===== src/rtl/sw_match_latch.sv =====
// rtl/sw_match_latch.sv - switch-code latch with debounced button, fail counter and timed lockout
// Optional macro SW_MATCH_BLINK_EN: LEDs follow lockout counter bit 3 while in LOCKOUT.
module sw_match_latch #(
  parameter int            N           = 5,
  parameter logic [N-1:0]  PATTERN     = {N{1'b1}},
  parameter int            DEB_CYCLES  = 16,
  parameter int            MAX_FAIL    = 3,
  parameter int            LOCK_CYCLES = 1024
) (
  input  logic                            clk,
  input  logic                            rst,
  input  logic [N-1:0]                    sw,
  input  logic                            btn,
  output logic [N-1:0]                    led,
  output logic                            locked,
  output logic [$clog2(MAX_FAIL+1)-1:0]   fail_cnt
);

  localparam int DW = $clog2(DEB_CYCLES);
  // Lockout counter is at least 4 bits so bit 3 exists for the blink pattern.
  localparam int LW = ($clog2(LOCK_CYCLES) < 4) ? 4 : $clog2(LOCK_CYCLES);
  localparam int FW = $clog2(MAX_FAIL + 1);

  localparam logic [DW-1:0] DEB_MAX  = DW'(DEB_CYCLES - 1);
  localparam logic [LW-1:0] LOCK_MAX = LW'(LOCK_CYCLES - 1);
  localparam logic [FW-1:0] FAIL_MAX = FW'(MAX_FAIL);

  typedef enum logic [1:0] {
    ST_IDLE    = 2'd0,
    ST_OPEN    = 2'd1,
    ST_LOCKOUT = 2'd2
  } state_t;

  logic [N-1:0]  sw_m_q, sw_s_q;
  logic          btn_m_q, btn_s_q;
  logic          btn_db_q, btn_db_d;
  logic          btn_db_prev_q;
  logic [DW-1:0] deb_cnt_q, deb_cnt_d;
  state_t        state_q, state_d;
  logic [FW-1:0] fail_q, fail_d;
  logic [LW-1:0] lock_cnt_q, lock_cnt_d;
  logic [N-1:0]  led_q, led_d;
  logic          locked_q, locked_d;
  logic          press;
  logic          match;

  always_ff @(posedge clk or posedge rst) begin
    if (rst) begin
      sw_m_q  <= '0;
      sw_s_q  <= '0;
      btn_m_q <= 1'b0;
      btn_s_q <= 1'b0;
    end else begin
      sw_m_q  <= sw;
      sw_s_q  <= sw_m_q;
      btn_m_q <= btn;
      btn_s_q <= btn_m_q;
    end
  end

  // A new level is accepted only after DEB_CYCLES consecutive differing samples.
  always_comb begin
    deb_cnt_d = '0;
    btn_db_d  = btn_db_q;
    if (btn_s_q != btn_db_q) begin
      if (deb_cnt_q == DEB_MAX) begin
        btn_db_d = btn_s_q;
      end else begin
        deb_cnt_d = deb_cnt_q + DW'(1);
      end
    end
  end

  always_ff @(posedge clk or posedge rst) begin
    if (rst) begin
      deb_cnt_q     <= '0;
      btn_db_q      <= 1'b0;
      btn_db_prev_q <= 1'b0;
    end else begin
      deb_cnt_q     <= deb_cnt_d;
      btn_db_q      <= btn_db_d;
      btn_db_prev_q <= btn_db_q;
    end
  end

  assign press = btn_db_q & ~btn_db_prev_q;
  assign match = (sw_s_q == PATTERN);

  always_comb begin
    state_d    = state_q;
    fail_d     = fail_q;
    lock_cnt_d = lock_cnt_q;
    case (state_q)
      ST_IDLE: begin
        if (press) begin
          if (match) begin
            state_d = ST_OPEN;
            fail_d  = '0;
          end else if (fail_q != FAIL_MAX) begin
            fail_d = fail_q + FW'(1);
            if (fail_d == FAIL_MAX) begin
              state_d    = ST_LOCKOUT;
              lock_cnt_d = '0;
            end
          end
        end
      end
      ST_OPEN: begin
        // Switch change and relock press together still make one exit.
        if (!match || press) begin
          state_d = ST_IDLE;
        end
      end
      ST_LOCKOUT: begin
        if (lock_cnt_q == LOCK_MAX) begin
          state_d = ST_IDLE;
          fail_d  = '0;
        end else begin
          lock_cnt_d = lock_cnt_q + LW'(1);
        end
      end
      default: begin
        state_d = ST_IDLE;
      end
    endcase
  end

  always_comb begin
    led_d    = '0;
    locked_d = (state_d == ST_LOCKOUT);
    if (state_d == ST_OPEN) begin
      led_d = '1;
    end
`ifdef SW_MATCH_BLINK_EN
    else if (state_d == ST_LOCKOUT) begin
      led_d = {N{lock_cnt_d[3]}};
    end
`endif
  end

  always_ff @(posedge clk or posedge rst) begin
    if (rst) begin
      state_q    <= ST_IDLE;
      fail_q     <= '0;
      lock_cnt_q <= '0;
      led_q      <= '0;
      locked_q   <= 1'b0;
    end else begin
      state_q    <= state_d;
      fail_q     <= fail_d;
      lock_cnt_q <= lock_cnt_d;
      led_q      <= led_d;
      locked_q   <= locked_d;
    end
  end

  assign led      = led_q;
  assign locked   = locked_q;
  assign fail_cnt = fail_q;

endmodule

===== config.mk =====
export PLATFORM = asap7
export DESIGN_NAME = sw_match_latch
export DESIGN_NICKNAME = d
export VERILOG_FILES = /design/src/rtl/sw_match_latch.sv
export SDC_FILE = /design/constraint.sdc
export NUM_CORES = 1
export LEC_CHECK = 0
export BUFFER_PORTS_ARGS = -buffer_cell BUFx4_ASAP7_75t_R
export CAP_MARGIN = 20
export CORE_MARGIN = 1
export CORE_UTILIZATION = 57
export CORNER = TC
export DETAILED_ROUTE_END_ITERATION = 8
export HOLD_SLACK_MARGIN = 15.0
export PLACE_DENSITY = 0.79
export SYNTH_ARGS = -nofsm -noshare
export SYNTH_HDL_FRONTEND = slang
export SYNTH_SLANG_ARGS = --single-unit

===== constraint.sdc =====
# times in ps, capacitances in fF
create_clock -name clk -period 380 [get_ports clk]
set_input_delay 57 -clock clk [delete_from_list [all_inputs] [get_ports clk]]
set_output_delay 57 -clock clk [all_outputs]
set_load 0.5 [all_outputs]

==> summary.md, run 1 <==
| Metric | Value |
|---|---|
| Reg2reg path depth | `5` |
| WL M2 | `~110 um` |
| First-pass GRT wire length | `about 550 um` |
| List of most frequent post-synthesis cells | `DFFASRHQNx1, INVx1, AO21x1` |
| Vias in the first global route | `1273` |
| Adder-cell area share of the yosys netlist | `0` |
| Post-synth ARST share | `1.00` |
| Headroom to the max-slew limit | `0.193` |
| DR vias | `between 1000 and 1500` |
| DP Area | `roughly 24 um2` |
| P per Cell Area | `between 5000 and 6000 nW/um2` |
| DRC Markers | `0` |
| Count leader, synth | `DFFASRHQNx1` |
| Mapped Cells | `133` |
| DRT Pass-1 Iters | `3` |
| Reg2Reg Setup Slack | `between 60 and 70 ps` |
| Worst Hold End | `sw_m_q[4]` |
| Leak Pwr | `approximately 18 nW` |
| CTS Buffer Depth | `2` |
| Post-CTS sizing | `0` |
| Critical Path Fanout Max | `10` |
| Rows | `21` |
| Die X | `8.01 um` |
| Syn avg cell area | `0.155 um2` |
| Final GP Congestion | `around 0.50` |
| Vias per cell | `between 5 and 6` |
| TritonCTS clock tree | `done` |
| CTS root buf | `BUFx2` |
| Slowest CP cell | `DFFASRHQNx1` |
| DIE AREA | `between 60 and 70 um2` |
| ANT nets after route | `0` |
| Synth top area share | `0.590` |
| Area of the multi-input gates | `6.82 um2` |
| Minimum clock period after layout | `~310 ps` |
| Status | `complete, no violations` |
| WP data arrival | `between 300 and 400 ps` |
| Flops & latches, synth | `32` |
| Setup Skew | `between 5 and 6 ps` |
| # diodes | `0` |
| Setup Buffers After CTS | `0` |
| Register Area | `about 12 um2` |
| WL/cell | `roughly 1.4 um` |
| YS warnings | `1` |
| Worst Path Required | `about 420 ps` |
| IO buf count | `15` |
| Top_reg_cell synth | `DFFASRHQNx1` |
| Final hold vios | `0` |
| Synth Cell Area | `about 21 um2` |
| Synth unique cells | `27` |
| Setup TNS | `0 ps` |
| Largest family of logic cells by synthesized area | `simple AND/OR/NAND/NOR gates` |
| R2r startpoint | `lock_cnt_q[0]` |
| Worst Path Class, Setup | `flop to flop` |
| Hold path depth | `2` |
| Peak supply drop | `around 1.9 mV` |
| Xor/xnor share of the synthesized area | `0.0234` |
| # Max-Cap Violations | `0` |
| Worst r2r dst | `lock_cnt_q[1]` |
| Non-Filler Cell Area, Final | `between 20 and 30 um2` |
| Total CTS buffers | `5` |
| Total global-route track usage | `0.0674` |
| Fillers | `about 170` |
| Sequential area share after synthesis | `0.590` |
| Final setup viols | `0` |
| Period utilization | `0.828` |
| Worst-margin pin slew | `~260 ps` |
| FMAX | `approximately 3200 MHz` |
| Clock Latency Late Sink | `51 ps` |
| Worst-path cell chain | `OR4x2 > OR5x1 > AOI22x1 > OR2x2 > AO21x2` |
| Fraction of layout cells with a size suffix above 1 | `0.241` |
| Simple logic cell fraction of the synthesized area | `0.182` |
| M4 routed WL | `between 20 and 30 um` |
| Detailed Route Iter0 Violations | `37` |
| Synth area leaders | `DFFASRHQNx1, AO21x1, INVx1` |
| I/O pin total | `16` |
| CTS sink cnt | `32` |
| Largest area contributor in the netlist | `DFFASRHQNx1` |
| Hold Crit Start | `sw[4]` |
| Post-synthesis compound-gate area fraction | `0.126` |
| Initial core utilization | `0.611` |
| DRT Wirelength | `314 um` |
| Tightest Hold Check Type | `primary input to flop` |
| Largest net degree at the start of global routing | `33` |
| Final nets | `194` |
| CTS clock-pin slew for the worst setup and hold paths | `around 30 ps` |
| Synth-to-Final Area Change | `23.5%` |
| Core Region | `between 30 and 40 um2` |
| Worst setup SP type | `flop` |
| Max Slew Vio Count | `0` |
| Overflow left after global routing | `0` |
| Routed length on M3 | `~170 um` |
| Unrepaired setup endpoints after global routing | `no` |
| Max incr delay on CP | `between 70 and 80 ps` |
| Post-DP HPWL | `between 200 and 250 um` |
| Htree depth | `2` |
| Die H | `around 8.0 um` |
| CP startpoint | `lock_cnt_q[0]` |
| Crit end category | `flop` |
==> cell type report <==
cell class | count | area share
tie | 32 | 0.0551
inverter | 26 | 0.0448
clock buffer | 7 | 0.0253
sequential | 32 | 0.478
tap | 42 | 0.0482
timing repair buffer | 21 | 0.0775
multi-input combinational | 68 | 0.269
clock inverter | 1 | 0.00287
==> metrics by stage <==
| step | hold WS, ps | cells | total power [mW] | utilization | worst slack, ps |
|---|---|---|---|---|---|
| 6_report | 25.4 | 229 | 0.145 | 0.754 | 65.5 |
| 5_1_grt | 20.0 | 229 | 0.151 | 0.754 | 59.4 |
| 4_1_cts | 23.9 | 229 | 0.146 | 0.754 | 67.9 |
| 3_5_place_dp | 47.7 | 215 | 0.0861 | 0.720 | 70.9 |
| 3_3_place_gp | 46.6 | 215 | 0.0857 | 0.720 | 74.6 |
| 2_1_floorplan | 46.6 | 164 | 0.0826 | - | 85.6 |
==> worst max path at each step <==
stage,endpoint,slack (ps)
2_1_floorplan,lock_cnt_q[1],86
3_3_place_gp,lock_cnt_q[1],75
3_5_place_dp,lock_cnt_q[1],71
4_1_cts,lock_cnt_q[1],68
5_1_grt,lock_cnt_q[1],59
6_report,lock_cnt_q[1],65
==> power breakdown <==
part / leakage, nW / switching [mW] / total, mW / internal (mW)
Clock: 0.793 / 0.0325 / 0.0604 / 0.0279
Sequential: 5.09 / 0.00249 / 0.0713 / 0.0688
Combinational: 11.8 / 0.00759 / 0.0137 / 0.00611
==> registers in the layout (all words and copies together) (netlist names) <==
name and count:
btn_m_q 1, led 1, fail_cnt 2, sw_m_q 5, btn_db_prev_q 1, btn_db_q 1, sw_s_q 5, locked 1
lock_cnt_q 10, btn_s_q 1, deb_cnt_q 4
==> logic make-up (layout without fill, tap and decap cells) <==
group	count (synthesis)	after routing
other cells	1	32
flops	32	32
xor+xnor	3	3
buf+inv	32	55
compound gates	25	25
simple gates	40	40
==> critical path, delay by kind of cell, from the launching register on <==
kind | cells | cell delay (ps)
compound gates | 2 | 66
simple gates | 3 | 153
flops | 1 | 80
==> cells in the final DEF (no fill, tap or decap), drive strengths merged <==
cell	Yosys	routed
AO221	1	1
BUF	6	28
OR2	2	2
OA21	2	2
OR5	2	2
OR4	4	4
DFFASRHQN	32	32
AND2	5	5
TIEHI	1	32
AND4	1	1
AO32	2	2
OAI21	3	3
NAND2	7	7
XNOR2	1	1
AOI21	1	1
AND5	3	3
XOR2	2	2
NOR2	1	1
OR3	7	7
AND3	8	8
INV	26	27
AOI22	1	1
AO21	14	14
OAI22	1	1
==> timing repair <==
action | CTS | global route
hold endpoints to repair | 6 | 0
endpoints found under the setup margin | 0 | 0
hold buffers | 6 | 0
==> routing by layer <==
metal,part of all wire,vias to the layer above,GRT usage
M7,0,-,0
M6,0,0,0
M5,0.029,0,0.0276
M4,0.080,12,0.0277
M3,0.53,77,0.141
M2,0.36,734,0.135
M1,-,512,-
Power figures use the tool's default switching activity.
==> inputs of run 2 (changes only) <==
- ABC_AREA: default -> 1
- CORE_UTILIZATION: 57 -> 59
- PLACE_DENSITY: 0.79 -> 0.81
- clock period: 380 -> 310 ps (I/O delays scaled with it)
==> summary.md, run 2 <==
| Metric | Value |
|---|---|
| Power, Total | `0.174 mW (+20%)` |
| Die X | `8.47 um (+5.8%)` |
| Post-synth ARST share | `1.00 (unchanged)` |
| Crit end category | `flop` |
| Final GP Congestion | `0.490 (-1.0%)` |
| Minimum clock period after layout | `255 ps (-59.7 ps)` |
| Vias per cell | `5.43 (-6.9%)` |
| Detailed Route Iter0 Violations | `50 (+35%)` |
| Status | `complete, no violations` |
| WL M2 | `114 um (unchanged)` |
| Routed length on M3 | `192 um (+16%)` |
| Post-CTS sizing | `0 (unchanged)` |
| Worst Path Required | `342 ps (-75 ps)` |
| Flops & latches, synth | `32 (unchanged)` |
| ANT nets after route | `0 (unchanged)` |
| Setup Buffers After CTS | `0 (unchanged)` |
| Largest Register | `lock_cnt_q` |
| Non-Filler Cell Area, Final | `30.1 um2 (+19%)` |
| Worst setup margin | `55.2 ps (-10.3 ps)` |
| P per Cell Area | `5770 nW/um2 (+0.80%)` |
| Die H | `8.47 um (+5.8%)` |
| Reg2reg path depth | `6 (+1)` |
| Count leader, synth | `DFFASRHQNx1` |
| Fraction of layout cells with a size suffix above 1 | `0.258 (+0.0171)` |
| Fillers | `185 (+6.3%)` |
| Rows | `23 (+9.5%)` |
| Period utilization | `0.822 (-0.00584)` |
| DRT Wirelength | `356 um (+13%)` |
| DRT Pass-1 Iters | `3 (unchanged)` |
| # Max-Cap Violations | `0 (unchanged)` |
| Syn avg cell area | `0.152 um2 (-2.0%)` |
| Max Slew Vio Count | `0 (unchanged)` |
| YS warnings | `1 (unchanged)` |
| Peak supply drop | `2.56 mV (+38%)` |
| Worst-margin pin slew | `92.9 ps (-165 ps)` |
| Area of the multi-input gates | `10.4 um2 (+52%)` |
| Final nets | `232 (+20%)` |
| DRC Markers | `0 (unchanged)` |
| Synth Cell Area | `24.7 um2 (+20%)` |
| Synth unique cells | `26 (-3.7%)` |
| Worst Path Class, Setup | `flop to flop` |
| M4 routed WL | `32 um (+28%)` |
| Setup Skew | `4.52 ps (-0.510 ps)` |
| Largest net degree at the start of global routing | `33 (unchanged)` |
| WL/cell | `1.31 um (-4.2%)` |
| Largest regs | `lock_cnt_q: 10 flops, sw_m_q: 5 flops, sw_s_q: 5 flops` |
| Largest area contributor in the netlist | `DFFASRHQNx1` |
| CTS clock-pin slew for the worst setup and hold paths | `30 ps (about the same)` |
| Clock Latency Late Sink | `51 ps (about the same)` |
| Top_reg_cell synth | `DFFASRHQNx1` |
| Highest-count cells in the layout ignoring fill and taps | `DFFASRHQNx1, TIEHIx1, INVx1, NOR2x1, BUFx2` |
| FMAX | `3930 MHz (+23%)` |
| Setup TNS | `0 ps (unchanged)` |
| Core Region | `39.9 um2 (+18%)` |
| Post-DP HPWL | `266 um (+12%)` |
| DIE AREA | `71.8 um2 (+12%)` |
| Synth-to-Final Area Change | `21.9%` |
| Tightest Hold Check Type | `primary input to flop` |
| CTS root buf | `BUFx2` |
| Pre-CTS WS | `52.5 ps (-18.3 ps)` |
| Hold path depth | `3 (+1)` |
| Synth top area share | `0.491 (-0.0988)` |
| DR vias | `1471 (+10%)` |
| Htree depth | `2 (unchanged)` |
| Register Area | `12.1 um2 (unchanged)` |
| Initial core utilization | `0.619 (+0.00849)` |
| Final hold vios | `0 (unchanged)` |
| Final setup viols | `0 (unchanged)` |
| Mapped Cells | `163 (+23%)` |
| CTS sink cnt | `32 (unchanged)` |
| # diodes | `0 (unchanged)` |
| Vias in the first global route | `1472 (+16%)` |
| DP Area | `28.5 um2 (+18%)` |
| TritonCTS clock tree | `done` |
| Total CTS buffers | `5 (unchanged)` |
| IO buf count | `15 (unchanged)` |
| Unrepaired setup endpoints after global routing | `no` |
| Largest register FFs | `10 (unchanged)` |
| Overflow left after global routing | `0 (unchanged)` |
| Total global-route track usage | `0.0703 (+0.00288)` |
| List of most frequent post-synthesis cells | `DFFASRHQNx1, INVx1, NOR2x1` |
| Worst setup SP type | `flop` |
| Sequential area share after synthesis | `0.491 (-0.0988)` |
| Leak Pwr | `21.2 nW (+20%)` |
| WP data arrival | `287 ps (-64 ps)` |
| First-pass GRT wire length | `615 um (+11%)` |
| I/O pin total | `16 (unchanged)` |
| Headroom to the max-slew limit | `0.710 (+0.517)` |
| Critical Path Fanout Max | `7 (-3)` |
| Synth area leaders | `DFFASRHQNx1, NOR2x1, NAND2x1` |
| CTS Buffer Depth | `2 (unchanged)` |
[run 2: final cells by class]
cell class,instances,share of cell area
sequential,32,0.403
multi-input combinational,91,0.344
timing repair buffer,29,0.0857
inverter,33,0.0528
tie,32,0.0465
tap,46,0.0445
clock buffer,7,0.0213
clock inverter,1,0.00242
[run 2: final timing paths]
kind / slack (ps) / end / start
worst max-delay path: 55 / lock_cnt_q[7] / lock_cnt_q[0]
worst min-delay path: 33 / sw_m_q[0] / sw[0]
worst max register to register: 55 / lock_cnt_q[7] / lock_cnt_q[0]
worst min register to register: 43 / sw_s_q[4] / sw_m_q[4]
max in group asynchronous: 247 / lock_cnt_q[5] / rst
min in group asynchronous: 34 / btn_m_q / rst
[run 2: metrics by stage]
step | hold WS (ps) | cells | util
final | 32.9 | 271 | 0.755
after global routing | 29.1 | 271 | 0.755
after CTS | 30.9 | 271 | 0.755
after detailed placement | 47.8 | 251 | 0.715
after global placement | 46.6 | 251 | 0.715
after floorplan | 36.1 | 194 | -
[run 2: routing by layer]
metal  global-route usage  vias to the layer above  share of wire
M2                  0.132                      811           0.32
M6                      0                        0              0
M4                 0.0234                       15          0.090
M3                  0.155                       65           0.54
M5                 0.0328                        0          0.048
M1                      -                      580              -
M7                      0                        -              0
[run 2: repair_timing]
action | in CTS | in global routing
endpoints found under the hold margin | 6 | 0
hold buffers | 12 | 0
setup endpoints to repair | 0 | 0
[run 2: cell families (layout without fill, tap and decap cells)]
family | after synthesis | count (layout) | share of synthesized area
compound gates | 18 | 18 | 0.0802
buf+inv | 39 | 70 | 0.0879
other cells | 1 | 32 | 0.00177
xor+xnor | 3 | 3 | 0.0195
flops | 32 | 32 | 0.491
simple gates | 70 | 70 | 0.320
[run 2: where the power goes]
group	internal [mW]	switching, mW	total [mW]	leakage (nW)
Sequential	0.0815	0.00214	0.0836	5.02
Combinational	0.00651	0.00881	0.0153	15.4
Clock	0.0343	0.0406	0.0749	0.793
[run 2: worst max-delay path: stages, from the launching register on]
cell and delay (ps):
DFFASRHQNx1 91, NOR3x2 32, NAND3x2 18, OAI21x1 26
BUFx3 39, NAND2x2 17, AOI21x1 13
==> inputs of run 3 (changes only) <==
- clock period: 310 -> 240 ps (I/O delays scaled with it)
==> summary.md, run 3 (synthesis gave the netlist of run 2 again) <==
| Metric | Value |
|---|---|
| Status | `complete, no violations` |
| Setup Skew | `5.35 ps (+0.833 ps)` |
| Core Region | `39.9 um2 (unchanged)` |
| I/O pin total | `16 (unchanged)` |
| DRT Wirelength | `373 um (+4.8%)` |
| Tightest Hold Check Type | `primary input to flop` |
| Htree depth | `2 (unchanged)` |
| TritonCTS clock tree | `done` |
| Total global-route track usage | `0.0723 (+0.00203)` |
| Period utilization | `0.979 (+0.157)` |
| Crit end category | `flop` |
| Rows | `23 (unchanged)` |
| ANT nets after route | `0 (unchanged)` |
| Largest register FFs | `10 (unchanged)` |
| DP Area | `29.1 um2 (+1.9%)` |
| Highest-count cells in the layout ignoring fill and taps | `DFFASRHQNx1, TIEHIx1, INVx1, NOR2x1, BUFx2` |
| Fraction of layout cells with a size suffix above 1 | `0.286 (+0.0285)` |
| Post-DP HPWL | `283 um (+6.6%)` |
| Synth-to-Final Area Change | `25.5%` |
| Largest Register | `lock_cnt_q` |
| Worst setup SP type | `flop` |
| Critical Path Fanout Max | `8 (+1)` |
| Final nets | `241 (+3.9%)` |
| Setup TNS | `0 ps (unchanged)` |
| Vias per cell | `5.39 (-0.65%)` |
| Hold slack | `19.8 ps (-13.1 ps)` |
| # diodes | `0 (unchanged)` |
| Crit path buf inv count | `2 (+1)` |
| DRC Markers | `0 (unchanged)` |
| CTS clock-pin slew for the worst setup and hold paths | `34 ps (+4 ps)` |
| Total CTS buffers | `5 (unchanged)` |
| WL/cell | `1.33 um (+1.4%)` |
| Peak supply drop | `3.27 mV (+28%)` |
| Area of the multi-input gates | `10.4 um2 (unchanged)` |
| P per Cell Area | `7360 nW/um2 (+27%)` |
| DIE AREA | `71.8 um2 (unchanged)` |
| Largest regs | `lock_cnt_q: 10 flops, sw_m_q: 5 flops, sw_s_q: 5 flops` |
| Most used cell, CP | `AO21x1` |
| Largest net degree at the start of global routing | `20 (-39%)` |
| Worst-margin pin slew | `120 ps (+26.6 ps)` |
| Leak Pwr | `23.3 nW (+9.8%)` |
| Die H | `8.47 um (unchanged)` |
| Max incr delay on CP | `75 ps (-16 ps)` |
| Crit-path leading delay family | `flip-flops` |
| Final GP Congestion | `0.516 (+5.1%)` |
| Worst Path Required | `274 ps (-68 ps)` |
| Initial core utilization | `0.619 (unchanged)` |
| DRT Pass-1 Iters | `2 (-1)` |
| Die X | `8.47 um (unchanged)` |
| Non-Filler Cell Area, Final | `31.0 um2 (+3.0%)` |
| Clock Latency Late Sink | `52 ps (+2 ps)` |
| Overflow left after global routing | `0 (unchanged)` |
| Fillers | `199 (+7.6%)` |
| Detailed Route Iter0 Violations | `25 (-50%)` |
| DR vias | `1510 (+2.7%)` |
| Register Area | `12.1 um2 (unchanged)` |
| Final hold vios | `0 (unchanged)` |
| # Max-Cap Violations | `0 (unchanged)` |
| WP data arrival | `269 ps (-18 ps)` |
| FMAX | `4260 MHz (+8.5%)` |
| CTS root buf | `BUFx2` |
| Final setup viols | `0 (unchanged)` |
| First-pass GRT wire length | `636 um (+3.4%)` |
| Minimum clock period after layout | `235 ps (-19.9 ps)` |
| Worst-path cell chain | `INVx3 > NOR2x2 > INVx2 > AO21x1 > AO21x1 > NAND2x1` |
| Vias in the first global route | `1469 (-0.20%)` |
| Max Slew Vio Count | `0 (unchanged)` |
| Slowest CP cell | `DFFASRHQNx1` |
| CTS Buffer Depth | `2 (unchanged)` |
| IO buf count | `15 (unchanged)` |
| Placed instance count | `256 (+2.0%)` |
| CTS sink cnt | `32 (unchanged)` |
| Unrepaired setup endpoints after global routing | `no` |
| Headroom to the max-slew limit | `0.627 (-0.0831)` |
| Non-Filler Instances | `280 (+3.3%)` |
| Post-CTS sizing | `0 (unchanged)` |
| Worst Path Class, Setup | `flop to flop` |
## run 3: metrics by stage
stage	power (mW)	worst slack [ps]	utilization
2_1_floorplan	0.123	11.8	-
4_1_cts	0.229	5.94	0.771
3_3_place_gp	0.128	14.0	0.729
5_1_grt	0.233	0.567	0.777
6_report	0.228	5.16	0.777
3_5_place_dp	0.128	9.14	0.729
## run 3: per-layer routing
layer  routed length [um]  track usage  vias up  share of wire
M4                     25       0.0288       13          0.067
M3                    207        0.155       60           0.55
M1                      -            -      598              -
M5                     12       0.0277        0          0.032
M2                    128        0.142      839           0.34
M7                      0            0        -              0
M6                      0            0        0              0
## run 3: where the power goes
part | internal, mW | total [mW] | switching, mW | leakage (nW)
logic | 0.00906 | 0.0208 | 0.0117 | 17.4
registers | 0.105 | 0.108 | 0.00254 | 5.02
clock network | 0.0423 | 0.0999 | 0.0576 | 0.827
total | 0.156 | 0.228 | 0.0718 | 23.3
## run 3: area by class of cell
type,count,area share
Inverter,33,0.0512
Clock inverter,2,0.00517
Sequential cell,32,0.391
Tie cell,32,0.0451
Tap cell,46,0.0432
Multi-Input combinational cell,91,0.334
Timing Repair Buffer,38,0.112
Clock buffer,6,0.0183
## run 3: worst register-to-register path: cells and delay by family, from the launching register on
kind	cells	stage delay (ps)
DFF	1	75
AOI/OAI and AO/OA	2	53
buffers and inverters	2	46
and+or+nand+nor	2	42
## run 3: final timing paths
path	slack (ps)	depth (start not counted)	to	start
worst max register to register	5	6	lock_cnt_q[4]	led[3]
max in group asynchronous	132	4	fail_cnt[1]	rst
worst min register to register	42	1	sw_s_q[4]	sw_m_q[4]
worst min-delay path	20	3	sw_m_q[1]	sw[1]
min in group asynchronous	32	3	lock_cnt_q[0]	rst
worst max-delay path	5	6	lock_cnt_q[4]	led[3]
## run 3: repair_timing
action | 4_1_cts | 5_1_grt
setup buffers | 0 | 3
endpoints found under the hold margin | 19 | 0
hold buffers | 13 | 0
endpoints found under the setup margin | 0 | 2
